[config.mk]
export PLATFORM = ihp-sg13g2
export DESIGN_NAME = hedios_rx_packetizer_flat
export DESIGN_NICKNAME = d
export VERILOG_FILES = /design/src/rtl/hedios_rx_packetizer_if.sv /design/src/rtl/hedios_rx_packetizer.sv /design/src/flat_wrapper.sv
export SDC_FILE = /design/constraint.sdc
export NUM_CORES = 1
export LEC_CHECK = 0
export BUFFER_PORTS_ARGS = -buffer_cell sg13g2_buf_2
export CORE_MARGIN = 25
export CORE_UTILIZATION = 25
export DETAILED_ROUTE_END_ITERATION = 12
export GPL_TIMING_DRIVEN = 0
export SYNTH_ARGS = -nofsm -noshare
export SYNTH_HDL_FRONTEND = slang
export SYNTH_SLANG_ARGS = --single-unit
[constraint.sdc]
create_clock -name clk -period 3.2 [get_ports clk]
set_input_delay 0.32 -clock clk [delete_from_list [all_inputs] [get_ports clk]]
set_output_delay 0.32 -clock clk [all_outputs]
set_load 0.01 [all_outputs]
[src/rtl/hedios_rx_packetizer_if.sv]
`default_nettype none
// ============================================================================
//  Module      : hedios_rx_packetizer_if
//  Description : Bundle of the byte-receive and packet-queue signals between
//                the UART receiver / Hedios controller and the packetizer.
//                slave  : the packetizer side (consumes bytes and pops,
//                         drives the packet head and status).
//                master : the environment side (UART receiver + controller).
//  Signals     : byte_valid      1   strobe, byte_data holds a received byte
//                byte_data       8   received byte
//                byte_frame_err  1   qualifies byte_valid: bad stop bit
//                pop_packet      1   consume FIFO head this cycle
//                packet_command  8   head command
//                packet_data     32  head data
//                queue_empty     1   FIFO holds 0 packets
//                queue_full      1   FIFO holds FIFO_DEPTH packets
//                lost_data       1   sticky: completed packet dropped
//                frame_err_count 8   saturating count of discarded frames
//  Revision    : 1.0  initial release
// ============================================================================
interface hedios_rx_packetizer_if;
    logic        byte_valid;
    logic [7:0]  byte_data;
    logic        byte_frame_err;
    logic        pop_packet;
    logic [7:0]  packet_command;
    logic [31:0] packet_data;
    logic        queue_empty;
    logic        queue_full;
    logic        lost_data;
    logic [7:0]  frame_err_count;

    modport slave (
        input  byte_valid,
        input  byte_data,
        input  byte_frame_err,
        input  pop_packet,
        output packet_command,
        output packet_data,
        output queue_empty,
        output queue_full,
        output lost_data,
        output frame_err_count
    );

    modport master (
        output byte_valid,
        output byte_data,
        output byte_frame_err,
        output pop_packet,
        input  packet_command,
        input  packet_data,
        input  queue_empty,
        input  queue_full,
        input  lost_data,
        input  frame_err_count
    );
endinterface
`default_nettype wire

[src/rtl/hedios_rx_packetizer.sv]
`default_nettype none
// ============================================================================
//  Module      : hedios_rx_packetizer
//  Description : Assembles 5-byte UART frames (command byte + 4 data bytes,
//                MSB first) into packets and queues them in a show-ahead FIFO
//                popped by the Hedios controller. Partial frames are dropped
//                on a framing error or an inter-byte timeout so that a lost
//                byte never shifts the alignment of later packets.
//  Parameters  : FIFO_DEPTH      packet slots, power of 2, >= 2
//                TIMEOUT_CYCLES  max idle cycles between bytes in a frame
//  Ports       : clk             system clock
//                rst             asynchronous, active-low reset
//                bus             hedios_rx_packetizer_if.slave (byte input,
//                                pop request, packet head and status)
//  Revision    : 1.0  initial release
// ============================================================================
module hedios_rx_packetizer #(
    parameter int FIFO_DEPTH     = 8,
    parameter int TIMEOUT_CYCLES = 2000
) (
    input  wire logic               clk,
    input  wire logic               rst,
    hedios_rx_packetizer_if.slave   bus
);

    localparam int PTR_W   = $clog2(FIFO_DEPTH);
    localparam int CNT_W   = PTR_W + 1;
    localparam int TIMER_W = $clog2(TIMEOUT_CYCLES + 1);

    localparam logic [CNT_W-1:0]   CNT_FULL     = CNT_W'(FIFO_DEPTH);
    localparam logic [TIMER_W-1:0] TIMER_LAST   = TIMER_W'(TIMEOUT_CYCLES - 1);

    typedef enum logic [0:0] {
        S_IDLE = 1'b0,
        S_DATA = 1'b1
    } state_t;

    // ------------------------------------------------------------------------
    // Frame assembly state
    // ------------------------------------------------------------------------
    state_t               state_q, state_d;
    logic [1:0]           idx_q, idx_d;
    logic [TIMER_W-1:0]   timer_q, timer_d;
    logic [7:0]           cmd_q, cmd_d;
    logic [31:0]          shift_q, shift_d;
    logic [7:0]           err_cnt_q, err_cnt_d;

    logic                 commit;
    logic                 discard;
    logic [7:0]           push_cmd;
    logic [31:0]          push_data;

    // ------------------------------------------------------------------------
    // FIFO state
    // ------------------------------------------------------------------------
    logic [7:0]           cmd_mem  [FIFO_DEPTH];
    logic [31:0]          data_mem [FIFO_DEPTH];
    logic [PTR_W-1:0]     wr_ptr_q, wr_ptr_d;
    logic [PTR_W-1:0]     rd_ptr_q, rd_ptr_d;
    logic [PTR_W-1:0]     rd_ptr_inc;
    logic [CNT_W-1:0]     count_q, count_d;
    logic                 lost_q, lost_d;
    logic [7:0]           head_cmd_q, head_cmd_d;
    logic [31:0]          head_data_q, head_data_d;

    logic                 do_push;
    logic                 do_pop;

    // ------------------------------------------------------------------------
    // Frame state machine: next state
    // ------------------------------------------------------------------------
    always_comb begin
        state_d   = state_q;
        idx_d     = idx_q;
        timer_d   = timer_q;
        cmd_d     = cmd_q;
        shift_d   = shift_q;
        err_cnt_d = err_cnt_q;
        commit    = 1'b0;
        discard   = 1'b0;

        case (state_q)
            S_IDLE: begin
                // A corrupted byte here cannot be a command; drop it silently.
                if (bus.byte_valid && !bus.byte_frame_err) begin
                    cmd_d   = bus.byte_data;
                    idx_d   = 2'd0;
                    timer_d = '0;
                    state_d = S_DATA;
                end
            end

            S_DATA: begin
                if (bus.byte_valid) begin
                    timer_d = '0;
                    if (bus.byte_frame_err) begin
                        discard = 1'b1;
                        state_d = S_IDLE;
                    end else begin
                        shift_d = {shift_q[23:0], bus.byte_data};
                        if (idx_q == 2'd3) begin
                            commit  = 1'b1;
                            state_d = S_IDLE;
                        end else begin
                            idx_d = idx_q + 2'd1;
                        end
                    end
                end else if (timer_q == TIMER_LAST) begin
                    // This idle cycle brings the timer to TIMEOUT_CYCLES.
                    timer_d = '0;
                    discard = 1'b1;
                    state_d = S_IDLE;
                end else begin
                    timer_d = timer_q + TIMER_W'(1);
                end
            end

            default: begin
                state_d = S_IDLE;
            end
        endcase

        if (discard && (err_cnt_q != 8'hFF)) begin
            err_cnt_d = err_cnt_q + 8'd1;
        end
    end

    // The committed packet is formed from the live 5th byte so the push
    // happens in the strobe cycle itself.
    assign push_cmd  = cmd_q;
    assign push_data = {shift_q[23:0], bus.byte_data};

    // ------------------------------------------------------------------------
    // FIFO control
    // ------------------------------------------------------------------------
    assign rd_ptr_inc = rd_ptr_q + PTR_W'(1);
    assign do_pop     = bus.pop_packet && (count_q != '0);
    // A simultaneous pop frees the slot, so a push into a full FIFO is
    // still accepted in that case.
    assign do_push    = commit && ((count_q != CNT_FULL) || do_pop);

    always_comb begin
        wr_ptr_d    = wr_ptr_q;
        rd_ptr_d    = rd_ptr_q;
        count_d     = count_q;
        lost_d      = lost_q;
        head_cmd_d  = head_cmd_q;
        head_data_d = head_data_q;

        if (do_push) begin
            wr_ptr_d = wr_ptr_q + PTR_W'(1);
        end
        if (do_pop) begin
            rd_ptr_d = rd_ptr_inc;
        end
        count_d = count_q + CNT_W'(do_push) - CNT_W'(do_pop);

        if (commit && !do_push) begin
            lost_d = 1'b1;
        end

        // Show-ahead head register. When the FIFO goes empty it simply keeps
        // the last packet, which gives the required hold behaviour.
        if (do_pop) begin
            if (count_q > CNT_W'(1)) begin
                head_cmd_d  = cmd_mem[rd_ptr_inc];
                head_data_d = data_mem[rd_ptr_inc];
            end else if (do_push) begin
                head_cmd_d  = push_cmd;
                head_data_d = push_data;
            end
        end else if ((count_q == '0) && do_push) begin
            head_cmd_d  = push_cmd;
            head_data_d = push_data;
        end
    end

    // ------------------------------------------------------------------------
    // Registers
    // ------------------------------------------------------------------------
    always_ff @(posedge clk or negedge rst) begin
        if (!rst) begin
            state_q     <= S_IDLE;
            idx_q       <= 2'd0;
            timer_q     <= '0;
            cmd_q       <= 8'd0;
            shift_q     <= 32'd0;
            err_cnt_q   <= 8'd0;
            wr_ptr_q    <= '0;
            rd_ptr_q    <= '0;
            count_q     <= '0;
            lost_q      <= 1'b0;
            head_cmd_q  <= 8'd0;
            head_data_q <= 32'd0;
        end else begin
            state_q     <= state_d;
            idx_q       <= idx_d;
            timer_q     <= timer_d;
            cmd_q       <= cmd_d;
            shift_q     <= shift_d;
            err_cnt_q   <= err_cnt_d;
            wr_ptr_q    <= wr_ptr_d;
            rd_ptr_q    <= rd_ptr_d;
            count_q     <= count_d;
            lost_q      <= lost_d;
            head_cmd_q  <= head_cmd_d;
            head_data_q <= head_data_d;
        end
    end

    // Packet storage needs no reset: only slots covered by count are read.
    always_ff @(posedge clk) begin
        if (do_push) begin
            cmd_mem[wr_ptr_q]  <= push_cmd;
            data_mem[wr_ptr_q] <= push_data;
        end
    end

    // ------------------------------------------------------------------------
    // Outputs
    // ------------------------------------------------------------------------
    assign bus.packet_command  = head_cmd_q;
    assign bus.packet_data     = head_data_q;
    assign bus.queue_empty     = (count_q == '0);
    assign bus.queue_full      = (count_q == CNT_FULL);
    assign bus.lost_data       = lost_q;
    assign bus.frame_err_count = err_cnt_q;

endmodule
`default_nettype wire

[src/flat_wrapper.sv]
// flat-port wrapper written by rule: the top's interface ports become plain ports
module hedios_rx_packetizer_flat 
#(
    parameter int FIFO_DEPTH     = 8,
    parameter int TIMEOUT_CYCLES = 2000
)
  (clk, rst, bus_byte_valid, bus_byte_data, bus_byte_frame_err, bus_pop_packet, bus_packet_command, bus_packet_data, bus_queue_empty, bus_queue_full, bus_lost_data, bus_frame_err_count);
  hedios_rx_packetizer_if bus_i ();
  input  wire logic clk;
  input  wire logic rst;
  input wire logic [$bits(bus_i.byte_valid)-1:0] bus_byte_valid;
  input wire logic [$bits(bus_i.byte_data)-1:0] bus_byte_data;
  input wire logic [$bits(bus_i.byte_frame_err)-1:0] bus_byte_frame_err;
  input wire logic [$bits(bus_i.pop_packet)-1:0] bus_pop_packet;
  output wire logic [$bits(bus_i.packet_command)-1:0] bus_packet_command;
  output wire logic [$bits(bus_i.packet_data)-1:0] bus_packet_data;
  output wire logic [$bits(bus_i.queue_empty)-1:0] bus_queue_empty;
  output wire logic [$bits(bus_i.queue_full)-1:0] bus_queue_full;
  output wire logic [$bits(bus_i.lost_data)-1:0] bus_lost_data;
  output wire logic [$bits(bus_i.frame_err_count)-1:0] bus_frame_err_count;
  assign bus_i.byte_valid = bus_byte_valid;
  assign bus_i.byte_data = bus_byte_data;
  assign bus_i.byte_frame_err = bus_byte_frame_err;
  assign bus_i.pop_packet = bus_pop_packet;
  assign bus_packet_command = bus_i.packet_command;
  assign bus_packet_data = bus_i.packet_data;
  assign bus_queue_empty = bus_i.queue_empty;
  assign bus_queue_full = bus_i.queue_full;
  assign bus_lost_data = bus_i.lost_data;
  assign bus_frame_err_count = bus_i.frame_err_count;
  hedios_rx_packetizer #(.FIFO_DEPTH(FIFO_DEPTH), .TIMEOUT_CYCLES(TIMEOUT_CYCLES)) u_core (.clk(clk), .rst(rst), .bus(bus_i));
endmodule
### Yosys cells after proc, flatten, opt, wreduce, memory -nomap -nowiden

Memories as Yosys holds them, arrays and structs flattened.
Index checks and enable logic that the tools add are counted.
Widths: inputs -> output; s select.

| cells by class | value |
|---|---|
| add/sub/neg operators | 7 |
| $mul | 0 |
| divide/modulo/power cells | 0 |
| magnitude comparators | 1 |
| equality and inequality tests | 10 |
| shifts and indexed selects | 0 |
| multiplexer cells | 33 |
| bitwise logic cells | 2 |
| reduce and logical (&&, ||, !) cells | 16 |

Operators by type and width:

| operator | count |
|---|---|
| $mux 32 | 4 |
| $mux 11 | 3 |
| $mux 8 | 4 |
| $pmux 11 s2 | 1 |
| $mux 1 | 15 |
| $add 11x1->11 const B | 1 |
| $eq 11x11->1 const B | 1 |
| $add 8x1->8 const B | 1 |
| $mux 2 | 4 |
| $ne 8x8->1 const B | 1 |
| $add 3x1->3 const B | 2 |
| $logic_and 1x1->1 | 6 |
| $ne 2x2->1 const B | 3 |
| $add 4x1->4 | 1 |
| $eq 4x4->1 const B | 1 |
| $gt 4x1->1 const B | 1 |
| $logic_not 4->1 | 1 |
| $ne 4x4->1 const B | 1 |
| $pmux 2 s2 | 1 |
| $reduce_and 2->1 | 2 |
| $reduce_and 4->1 | 1 |
| $reduce_bool 4->1 | 1 |
| $sub 4x1->4 | 1 |
| $ne 3x2->1 const B | 1 |
| other kinds (9) | 11 |

| word-level totals | value |
|---|---|
| flip-flop bits (word level) | 105 |
| bits in latches | 0 |
| RAM bits | 320 |
| ROM bits | 0 |
| bits of input ports | 13 |
| output and inout port bits | 51 |
| word-level logic and storage cells | 83 |
| memories | 2 |

Memory list:

| memory | depth | bits a word | read ports | clocked after Yosys merged registers in | write ports | RTL line | source |
|---|---|---|---|---|---|---|---|
| u_core.data_mem | 8 | 32 | 1 | 0 | 1 | hedios_rx_packetizer.sv:57 | `logic [31:0] data_mem [FIFO_DEPTH];` |
| u_core.cmd_mem | 8 | 8 | 1 | 0 | 1 | hedios_rx_packetizer.sv:56 | `logic [7:0] cmd_mem [FIFO_DEPTH];` |

### Longest topological paths before layout

Gate-level depths: netlist of run 1.

| depth | value |
|---|---|
| depth after elaboration | 9 |
| depth in mapped cells | 11 |

### Least setup slack after synthesis of run 1

Ideal clock, no wire load.

| timing | value |
|---|---|
| kind | input port to flip-flop |
| start | in bus_byte_frame_err |
| end | mem u_core.data_mem[4][24] |
| arrival time | 1.449 ns |
| setup slack | 1.628 ns |
| stages | 11 |
| cell sequence | buf_8 nand3b_1 buf_4 or2_1 buf_4 or3_1 buf_2 nor3_2 buf_2 buf_4 mux2_1 |

| between the ends | value |
|---|---|
| cells in the longest elaborated chain, start to end | 6 |

RTL lines:

| what | RTL line | source |
|---|---|---|
| start, declared | flat_wrapper.sv:13 | `input wire logic [$bits(bus_i.byte_frame_err)-1:0] bus_byte_frame_err;` |
| $mux 1 | hedios_rx_packetizer.sv:96 | `if (bus.byte_frame_err) begin` |
| $mux 1 | hedios_rx_packetizer.sv:94 | `if (bus.byte_valid) begin` |
| $mux 1 | hedios_rx_packetizer.sv:82 | `case (state_q)` |
| $logic_and 1x1->1 | hedios_rx_packetizer.sv:140 | `assign do_push = commit && ((count_q != CNT_FULL) \|\| do_pop);` |
| $mux 1 | hedios_rx_packetizer.sv:213 | `if (do_push) begin` |
| $mux 1 (implied by the code) | hedios_rx_packetizer.sv:215 | `data_mem[wr_ptr_q] <= push_data;` |
| end, declared | hedios_rx_packetizer.sv:57 |  |

Every way passes these cells.

### Worst setup path in the final report of run 1

| timing | value |
|---|---|
| start | reg u_core.state_q |
| end | reg u_core.head_data_q[21] (netlist: u_core.bus.packet_data[21]) |

| between the ends | value |
|---|---|
| cells in the longest elaborated chain, start to end | 5 |
| elaborated cells on any way between the ends | 6 |

RTL lines:

| what | RTL line | source |
|---|---|---|
| start, declared | hedios_rx_packetizer.sv:41 | `state_t state_q, state_d;` |
| start signal, assigned | hedios_rx_packetizer.sv:196 | `state_q <= state_d;` |
| $mux 1 * | hedios_rx_packetizer.sv:82 |  |
| $logic_and 1x1->1 * | hedios_rx_packetizer.sv:140 |  |
| $logic_and 1x1->1 | hedios_rx_packetizer.sv:172 | `end else if ((count_q == '0) && do_push) begin` |
| $reduce_bool 2->1 (no source line) | - |  |
| $reduce_and 2->1 (no source line) * | - |  |
| end signal, assigned | hedios_rx_packetizer.sv:207 | `head_data_q <= head_data_d;` |
| end, declared | hedios_rx_packetizer.sv:64 | `logic [31:0] head_data_q, head_data_d;` |

Every way passes the cells marked *; elsewhere a longest branch is shown, timed or not.
A chain may end at the register's enable or synchronous reset.

==> reports/qor.yml, run 1 <==
status: "finished clean"
track_usage_pct: 5.359
reg2reg_from: "u_core.state_q"
synth_cell_type_count: 31
seq_area_frac_synth_pct: 57.77
power_uw: 16130
crit_path_end_kind: "flop"
synthTopCellsByCount: "dfrbpq_1, mux2_1, o21ai_1"
path_cells: "buf_8 -> nand3b_1 -> buf_4 -> buf_1 -> or2_1 -> buf_4 -> a21oi_1 -> buf_4 -> buf_1 -> buf_4 -> buf_1 -> o21ai_1 -> o21ai_1"
num_antenna_cells: 0
hold_class: "input pin to flop"
r2r_end: "u_core.bus.packet_data[21]"
crit_top_cell: "buf_4"
min_delay_path_depth: 3
hold_buffers: 0
dieArea_mm2: 0.1846
rsz0062_at_grt: "false"
dr.pass1.iters: 4
p_leak_uw: 6.563
wl_metal2_mm: 39.93
insertion_delay_ns: 0.28
antenna_found_initial: 0
drv_cap: 0
slew_headroom_pct: 76.06
reg2reg_depth: 13
hold_viol_final: 0
crit_path_max_fanout: 8
clk_path_buf_depth: 3
cts_resized: 0
grt_max_degree: 9
fin_util_pct: 29.93
peakVddDrop_v: 0.006183
ant_nets: 0
wl_metal4_mm: 1.088
vias: 12270
fanout_violations: 0
syn_inst: 1402
wl_per_cell_um: 38.80
portBuffers: 61
slowest_delay_ns: 0.32
fin_cells: 1986
die_h_um: 429.7
post-cts-setup-buffers: 0
dp_hpwl_mm: 59.74
die_w_um: 429.7
synth_top_area_share_pct: 57.77
setup_viol: 0
tightest_slew_ns: 0.6004
skew_ns: 0.006550
synth-seq-cells: 425
syn_to_final_growth_pct: 19.04
maxSlewViolCount: 0
synth.area.top_cells: "dfrbpq_1, mux2_1, mux4_1"
cts.clk_slew.worst_paths_ns: 0.03
cts_tree: "built"
fp-row-count: 100
ioPinCount: 64
synthFlopType: "dfrbpq_1"
grt_pass1_wl_mm: 111.4
crit_arrival_ns: 2.42
cp_slowest_cell: "buf_1"
coreArea_mm2: 0.1433
cts_sinks: 425
drive_gt1_share_pct: 10.22
avgSynthCellArea_um2: 25.70
synth_warnings: 1
start_kind: "flop"
cts_buffers: 63
timing.fmax_mhz: 439.7
htreeDepth: 3
fin_crit_sh_pct: 71.06
worstSetupPathType: "flop to flop"
start_util_pct: 25.14
drc: 0
placed_cell_area_mm2: 0.03990
synth_top_area_cell: "dfrbpq_1"
power_density_mw_per_mm2: 376.1
metal3_length_mm: 36.00
synth_most_common_cell: "dfrbpq_1"
netlist_area_mm2: 0.03604
grt_pass1_vias: 13310
dp_cells: 1919
nets: 1997
setup_tns_ns: 0
grt_overflow: 0
hp-start: "bus_byte_data[1]"
required_ns: 3.35
routed_via_density: 6.176
holdPathEnd: "u_core.bus.packet_data[1]"
tapCellCount: 0
r2r_setup_slack_ns: 0.93
drt_wl_total_mm: 77.05
fin_area_mm2: 0.04290
fillers: 9097
root_buffer: "buf_16"
fin_crit_ns: 2.274
drtIter0Drc: 507
routed.top_layer: "Metal5"
gp_congestion: 0.4830
## sequential cells by signal, summed over array words and instances (netlist names)
| register | count |
|---|---|
| u_core.count_q | 4 |
| u_core.bus.packet_command | 8 |
| u_core.cmd_mem | 64 |
| u_core.shift_q | 24 |
| u_core.idx_q | 2 |
| u_core.bus.frame_err_count | 8 |
| u_core.cmd_q | 8 |
| u_core.rd_ptr_q | 3 |
| u_core.data_mem | 256 |
| u_core.wr_ptr_q | 3 |
| u_core.timer_q | 11 |
| u_core.bus.lost_data | 1 |
| u_core.bus.packet_data | 32 |
| u_core.state_q | 1 |
## cell type report
cell class              instances  area, um^2  share of cell area, %
clock buffers                  66        2994                  6.979
repair buffers                198        1548                  3.608
inverters                      14       76.20                 0.1776
tie cells                     320        2322                  5.414
clock inverters                 1       5.443                0.01269
plain buffers                 161        2043                  4.762
multi-input cells             801       13090                  30.52
flip-flops and latches        425       20820                  48.53
## through the flow
step | hold slack, ns | setup slack [ns]
after global placement | 0.2736 | 1.127
after global routing | 0.2558 | 0.8043
after CTS | 0.2371 | 0.9500
final | 0.2692 | 0.9259
after floorplan | 0.2604 | 1.628
after detailed placement | 0.2743 | 0.8222
## report_power, final
part | total, uW | switching (uW) | internal (uW)
logic | 3360 | 1590 | 1770
clock network | 4580 | 1580 | 3000
registers | 8190 | 194 | 8000
## critical path: cells and delay by family (launching register included)
family                 cells  cell delay, ns
buffers and inverters      8            1.36
AOI/OAI and AO/OA          3            0.35
and+or+nand+nor            2            0.24
DFF                        1            0.19
## worst max-delay path by stage
stage / from / endpoint / slack, ns / cells past startpoint
detailed placement: bus_byte_frame_err / u_core.bus.packet_data[8] / 0.82 / 13
finish: u_core.state_q / u_core.bus.packet_data[21] / 0.93 / 13
floorplan: bus_byte_frame_err / u_core.data_mem[4][24] / 1.63 / 11
global route: u_core.state_q / u_core.bus.packet_data[17] / 0.80 / 13
global placement: rst / u_core.bus.packet_data[16] / 1.13 / 1
CTS: u_core.state_q / u_core.bus.packet_data[19] / 0.95 / 13
## cells in the final DEF (no fill, tap or decap), drive strengths merged, types with 6 or more instances in the layout
cell / count
a21o: 7
a21oi: 16
a22oi: 8
and2: 7
buf: 425
dfrbpq: 425
inv: 15
mux2: 394
mux4: 77
nand2: 56
nand2b: 10
nand3: 15
nor2: 58
nor2b: 6
nor3: 12
o21ai: 103
tiehi: 320
xnor2: 8
## metal layers
layer	up-vias	GRT usage [%]
Metal2	5834	12.54
Metal3	149	9.167
Metal4	4	0.02716
Metal1	6279	-
Metal5	-	0
## kinds of logic after synthesis
group,after synthesis,share of synthesized area [%]
compound gates,134,3.483
xor+xnor,13,0.5236
buf+inv,175,5.881
flops,425,57.77
mux,471,27.98
other cells,1,0.02014
simple gates,183,4.340
(Power assumes the default switching activity.)
==> inputs of run 2 (changes only) <==
clock period = 2.3 ns   (was 3.2 ns; I/O delays follow)
==> run 2 against run 1 <==
Total power up 39%. Core utilization barely moved. Worst setup slack got worse by 0.85 ns. Hold slack worse by 0.091 ns. First-iteration DRC count decreased by 3.4%. Combinational power increased by 39%. Routed wire length about the same. Register-to-register slack got worse by 0.85 ns. Final cell count stayed put. Clock power rose by 39%.
==> reports/qor.yml, run 2 (synthesized netlist as in run 1, its figures left out) <==
final_common_cell: "dfrbpq_1"
drive_gt1_share_pct: 10.78  # +0.55 points
fin_crit_sh_pct: 96.69  # +26 points
coreArea_mm2: 0.1433  # unchanged
fp-row-count: 100  # unchanged
syn_to_final_growth_pct: 19.10  # about the same
grt_pass1_wl_mm: 111.4  # unchanged
grt_max_degree: 9  # unchanged
status: "finished clean"
worstSetupPathType: "flop to flop"
cts_tree: "built"
gp_congestion: 0.4830  # unchanged
hold_buffers: 0  # unchanged
routed_via_density: 6.160  # -0.26%
fin_crit_ns: 2.224  # -0.05015 ns
crit_arrival_ns: 2.38  # -0.04 ns
timing.fmax_mhz: 449.7  # +2.3%
wl_per_cell_um: 38.83  # about the same
drt_wl_total_mm: 77.11  # about the same
insertion_delay_ns: 0.28  # about the same
grt_pass1_vias: 13310  # unchanged
largest_reg_flops: 256  # unchanged
power_density_mw_per_mm2: 523.2  # +39%
dr.pass1.iters: 4  # unchanged
crit_path_end_kind: "flop"
hold_class: "input pin to flop"
layout_common_cells: "dfrbpq_1, mux2_1, tiehi, buf_1, o21ai_1"
required_ns: 2.46  # -0.89 ns
slew_headroom_pct: 75.31  # -0.74 points
setup_viol: 0  # unchanged
die_h_um: 429.7  # unchanged
vias: 12230  # -0.26%
ioPinCount: 64  # unchanged
clk_path_buf_depth: 3  # unchanged
fin_ws_ns: 0.07610  # -0.8498 ns
num_antenna_cells: 0  # unchanged
die_w_um: 429.7  # unchanged
slowest_delay_ns: 0.30  # -0.02 ns
cts_buffers: 63  # unchanged
skew_ns: 0.006937  # +0.0003861 ns
track_usage_pct: 5.359  # unchanged
rsz0062_at_grt: "false"
tightest_slew_ns: 0.6190  # +0.01862 ns
pre_cts_slack_ns: 0.01223  # -0.8100 ns
drv_cap: 0  # unchanged
p_leak_uw: 6.562  # about the same
tapCellCount: 0  # unchanged
drtIter0Drc: 490  # -3.4%
drc: 0  # unchanged
cts_sinks: 425  # unchanged
start_util_pct: 25.14  # unchanged
antenna_found_initial: 0  # unchanged
portBuffers: 61  # unchanged
start_kind: "flop"
maxSlewViolCount: 0  # unchanged
top_register: "u_core.data_mem"
nets: 1997  # unchanged
fanout_violations: 0  # unchanged
path_cells: "buf_8 -> nand3b_1 -> buf_4 -> buf_1 -> or2_1 -> buf_4 -> or3_1 -> buf_2 -> nor3_2 -> buf_2 -> buf_4 -> buf_1 -> mux2_1"
grt_overflow: 0  # unchanged
post-cts-setup-buffers: 0  # unchanged
ant_nets: 0  # unchanged
dp_hpwl_mm: 59.74  # unchanged
cp_slowest_cell: "buf_1"
setup_tns_ns: 0  # unchanged
htreeDepth: 3  # unchanged
crit_top_cell: "buf_4"
peakVddDrop_v: 0.008579  # +39%
crit_path_max_fanout: 8  # unchanged
root_buffer: "buf_16"
cts.clk_slew.worst_paths_ns: 0.02  # about the same
dieArea_mm2: 0.1846  # unchanged
hold_viol_final: 0  # unchanged
==> run 2: cell types whose count changed in the layout (fill, tap and decap cells not counted) <==
cell,previous run,this run
buf_1,230,219
buf_2,85,96
==> run 2: timing repair <==
item,CTS,global route
setup endpoints to repair,0,70
hold endpoints to repair,0,0
resized for setup,0,11
==> run 2: path summary, 6_finish.rpt <==
path | from | to | slack, ns | cells after the start
max | u_core.state_q | u_core.data_mem[2][6] | 0.08 | 13
max in group asynchronous | rst | u_core.shift_q[7] | 0.94 | 5
min in group asynchronous | rst | u_core.wr_ptr_q[1] | 0.45 | 2
min reg2reg | u_core.bus.packet_command[6] | u_core.bus.packet_command[6] | 0.28 | 2
min | bus_byte_data[1] | u_core.bus.packet_data[1] | 0.18 | 3
max reg2reg | u_core.state_q | u_core.data_mem[2][6] | 0.08 | 13
==> run 2: critical path: cells and delay by family, from the launching register on <==
family / cells / cell delay [ns]
buffers and inverters: 8 / 1.18
flip-flops: 1 / 0.19
multiplexers: 1 / 0.24
AND/OR/NAND/NOR: 4 / 0.47
==> run 2: area by class of cell <==
type	instances	area, um^2
multi-input combinational	801	13090
fill	9097	100400
tie	320	2322
sequential	425	20820
buffer	161	2043
clock inverter	1	5.443
timing repair buffer	198	1568
inverter	14	76.20
clock buffer	66	2994
==> run 2: per-stage QoR <==
stage / hold WS [ns] / utilization, % / total power, uW / instance area [um^2] / instances
after global placement: 0.2736 / 27.14 / 15930 / 38910 / 1782
after CTS: 0.1471 / 29.93 / 22540 / 42900 / 1986
after global routing: 0.1658 / 29.94 / 23120 / 42920 / 1986
after floorplan: 0.2604 / - / 14500 / 38350 / 1721
final: 0.1783 / 29.94 / 22450 / 42920 / 1986
after detailed placement: 0.2743 / 27.84 / 16220 / 39900 / 1919
==> run 2: where the power goes <==
| part | internal, uW | total (uW) | switching, uW |
|---|---|---|---|
| logic | 2470 | 4680 | 2210 |
| clock network | 4170 | 6380 | 2200 |
| registers | 11100 | 11400 | 273 |
| total | 17800 | 22500 | 4690 |
==> run 2: metal layers <==
metal / GRT usage [%] / wire length (um) / vias up
Metal5: 0 / 0 / -
Metal3: 9.167 / 36000 / 136
Metal2: 12.54 / 40110 / 5821
Metal1: - / - / 6277
Metal4: 0.02716 / 997 / 0
==> inputs of run 3 (changes only) <==
SETUP_SLACK_MARGIN = 0.4   (was unset)
==> run 3 against run 2 <==
Clock power is essentially flat. Sequential power about the same. Total power barely moved. Critical path depth is the same. Via count shrank 0.34%. Die area unchanged. Cell area increased by 0.82%. Sequential share of layout area is 0.39 points lower. Worst setup slack better by 0.40 ns. Clock skew barely moved. Critical path type unchanged. Largest power group unchanged.
==> reports/qor.yml, run 3 (synthesized netlist as in run 1, its figures left out) <==
fin_area_mm2: 0.04327  # +0.82%
r2r_end: "u_core.data_mem[6][25]"
ioPinCount: 64  # unchanged
hp-start: "bus_byte_data[1]"
wl_per_cell_um: 38.84  # about the same
fanout_violations: 0  # unchanged
critical_path.endpoint: "u_core.data_mem[6][25]"
syn_to_final_growth_pct: 20.07
track_usage_pct: 5.371  # +0.012 points
cts.clk_slew.worst_paths_ns: 0.02  # about the same
antenna_found_initial: 0  # unchanged
drc: 0  # unchanged
peakVddDrop_v: 0.008626  # +0.54%
crit_arrival_ns: 1.99  # -0.39 ns
cts_tree: "built"
root_buffer: "buf_16"
dr.pass1.iters: 5  # +1
start_kind: "flop"
fp-row-count: 100  # unchanged
tightest_slew_ns: 0.6075  # -0.01150 ns
insertion_delay_ns: 0.28  # about the same
p_leak_uw: 6.551  # -0.17%
final_common_cell: "dfrbpq_1"
hold_class: "input pin to flop"
crit_path_end_kind: "flop"
dieArea_mm2: 0.1846  # unchanged
layout_common_cells: "dfrbpq_1, mux2_1, tiehi, buf_1, buf_2"
slew_headroom_pct: 75.77  # +0.46 points
clk_path_buf_depth: 3  # unchanged
setup_viol: 0  # unchanged
drv_cap: 0  # unchanged
ant_nets: 0  # unchanged
required_ns: 2.46  # about the same
drtIter0Drc: 446  # -9.0%
drive_gt1_share_pct: 12.88  # +2.1 points
htreeDepth: 3  # unchanged
drt_wl_total_mm: 77.22  # +0.15%
die_h_um: 429.7  # unchanged
routed_via_density: 6.133  # -0.44%
num_antenna_cells: 0  # unchanged
hold_viol_final: 0  # unchanged
nets: 1999  # +0.10%
grt_max_degree: 9  # unchanged
reg2reg_depth: 13  # unchanged
start_util_pct: 25.14  # unchanged
placed_cell_area_mm2: 0.03990  # unchanged
timing.fmax_mhz: 547.0  # +22%
fin_crit_ns: 1.828  # -0.3958 ns
largest_reg_flops: 256  # unchanged
power_uw: 22460  # about the same
power_density_mw_per_mm2: 519.1  # -0.78%
die_w_um: 429.7  # unchanged
vias: 12190  # -0.34%
cts_sinks: 425  # unchanged
portBuffers: 61  # unchanged
gp_congestion: 0.4830  # unchanged
coreArea_mm2: 0.1433  # unchanged
crit_path_start: "u_core.state_q"
grt_overflow: 0  # unchanged
r2r_setup_slack_ns: 0.47  # +0.40 ns
tapCellCount: 0  # unchanged
worstSetupPathType: "flop to flop"
grt_pass1_wl_mm: 111.7  # +0.28%
maxSlewViolCount: 0  # unchanged
cts_buffers: 63  # unchanged
status: "finished clean"
hold_buffers: 0  # unchanged
skew_ns: 0.006869  # -0.00006714 ns
rsz0062_at_grt: "true"
grt_pass1_vias: 13320  # +0.14%
top_register: "u_core.data_mem"
fin_crit_sh_pct: 79.48  # -17 points
reg2reg_from: "u_core.state_q"
dp_hpwl_mm: 59.74  # unchanged
crit_path_max_fanout: 8  # unchanged
setup_tns_ns: 0  # unchanged
[run 3: critical path, stage by stage (launching register included)]
cell and delay, ns:
dfrbpq_1 0.19, buf_8 0.08, nand3b_1 0.08, buf_4 0.10, buf_4 0.12, or2_1 0.12, buf_4 0.09, or3_1 0.14
buf_2 0.13, nor3_2 0.08, buf_2 0.13, buf_4 0.12, buf_4 0.14, mux2_1 0.18
[run 3: timing repair]
| action | in CTS | in global routing |
|---|---|---|
| setup buffers | 2 | 0 |
| setup endpoints to repair | 289 | 176 |
| resized for setup | 52 | 34 |
| endpoints found under the hold margin | 0 | 0 |
| pin swaps | 1 | 0 |
[run 3: per-layer routing]
layer	routed length, um	vias up	global-route usage [%]	part of all wire, %
Metal1	-	6286	-	-
Metal2	40230	5792	12.55	52
Metal3	36050	114	9.200	47
Metal4	937	0	0.02716	1.2
Metal5	0	-	0	0
[run 3: power breakdown]
group	switching, uW	internal (uW)
Sequential	273	11100
Clock	2210	4170
Combinational	2220	2460
Total	4700	17800
[run 3: worst min-delay path by stage]
| stage | cells past startpoint | to |
|---|---|---|
| after detailed placement | 1 | u_core.rd_ptr_q[2] |
| after global placement | 1 | u_core.rd_ptr_q[2] |
| after global routing | 3 | u_core.bus.packet_data[1] |
| final | 3 | u_core.bus.packet_data[1] |
| after floorplan | 1 | u_core.rd_ptr_q[2] |
| after CTS | 3 | u_core.bus.packet_data[1] |
[run 3: final cells by class]
type                            count  area [um^2]
Fill cell                        9074       100100
Sequential cell                   425        20820
Multi-Input combinational cell    801        13100
Clock buffer                       66         2994
Tie cell                          320         2322
Buffer                            161         2048
Timing Repair Buffer              200         1901
Inverter                           14        76.20
Clock inverter                      1        5.443
[run 3: through the flow]
stage / instances / util (%) / setup WS (ns) / hold WS, ns
3_3_place_gp: 1782 / 27.14 / 0.3175 / 0.2736
6_report: 1988 / 30.19 / 0.4719 / 0.1757
2_1_floorplan: 1721 / - / 0.8184 / 0.2604
5_1_grt: 1988 / 30.19 / 0.3712 / 0.1658
3_5_place_dp: 1919 / 27.84 / 0.01223 / 0.2743
4_1_cts: 1988 / 30.06 / 0.4014 / 0.1471
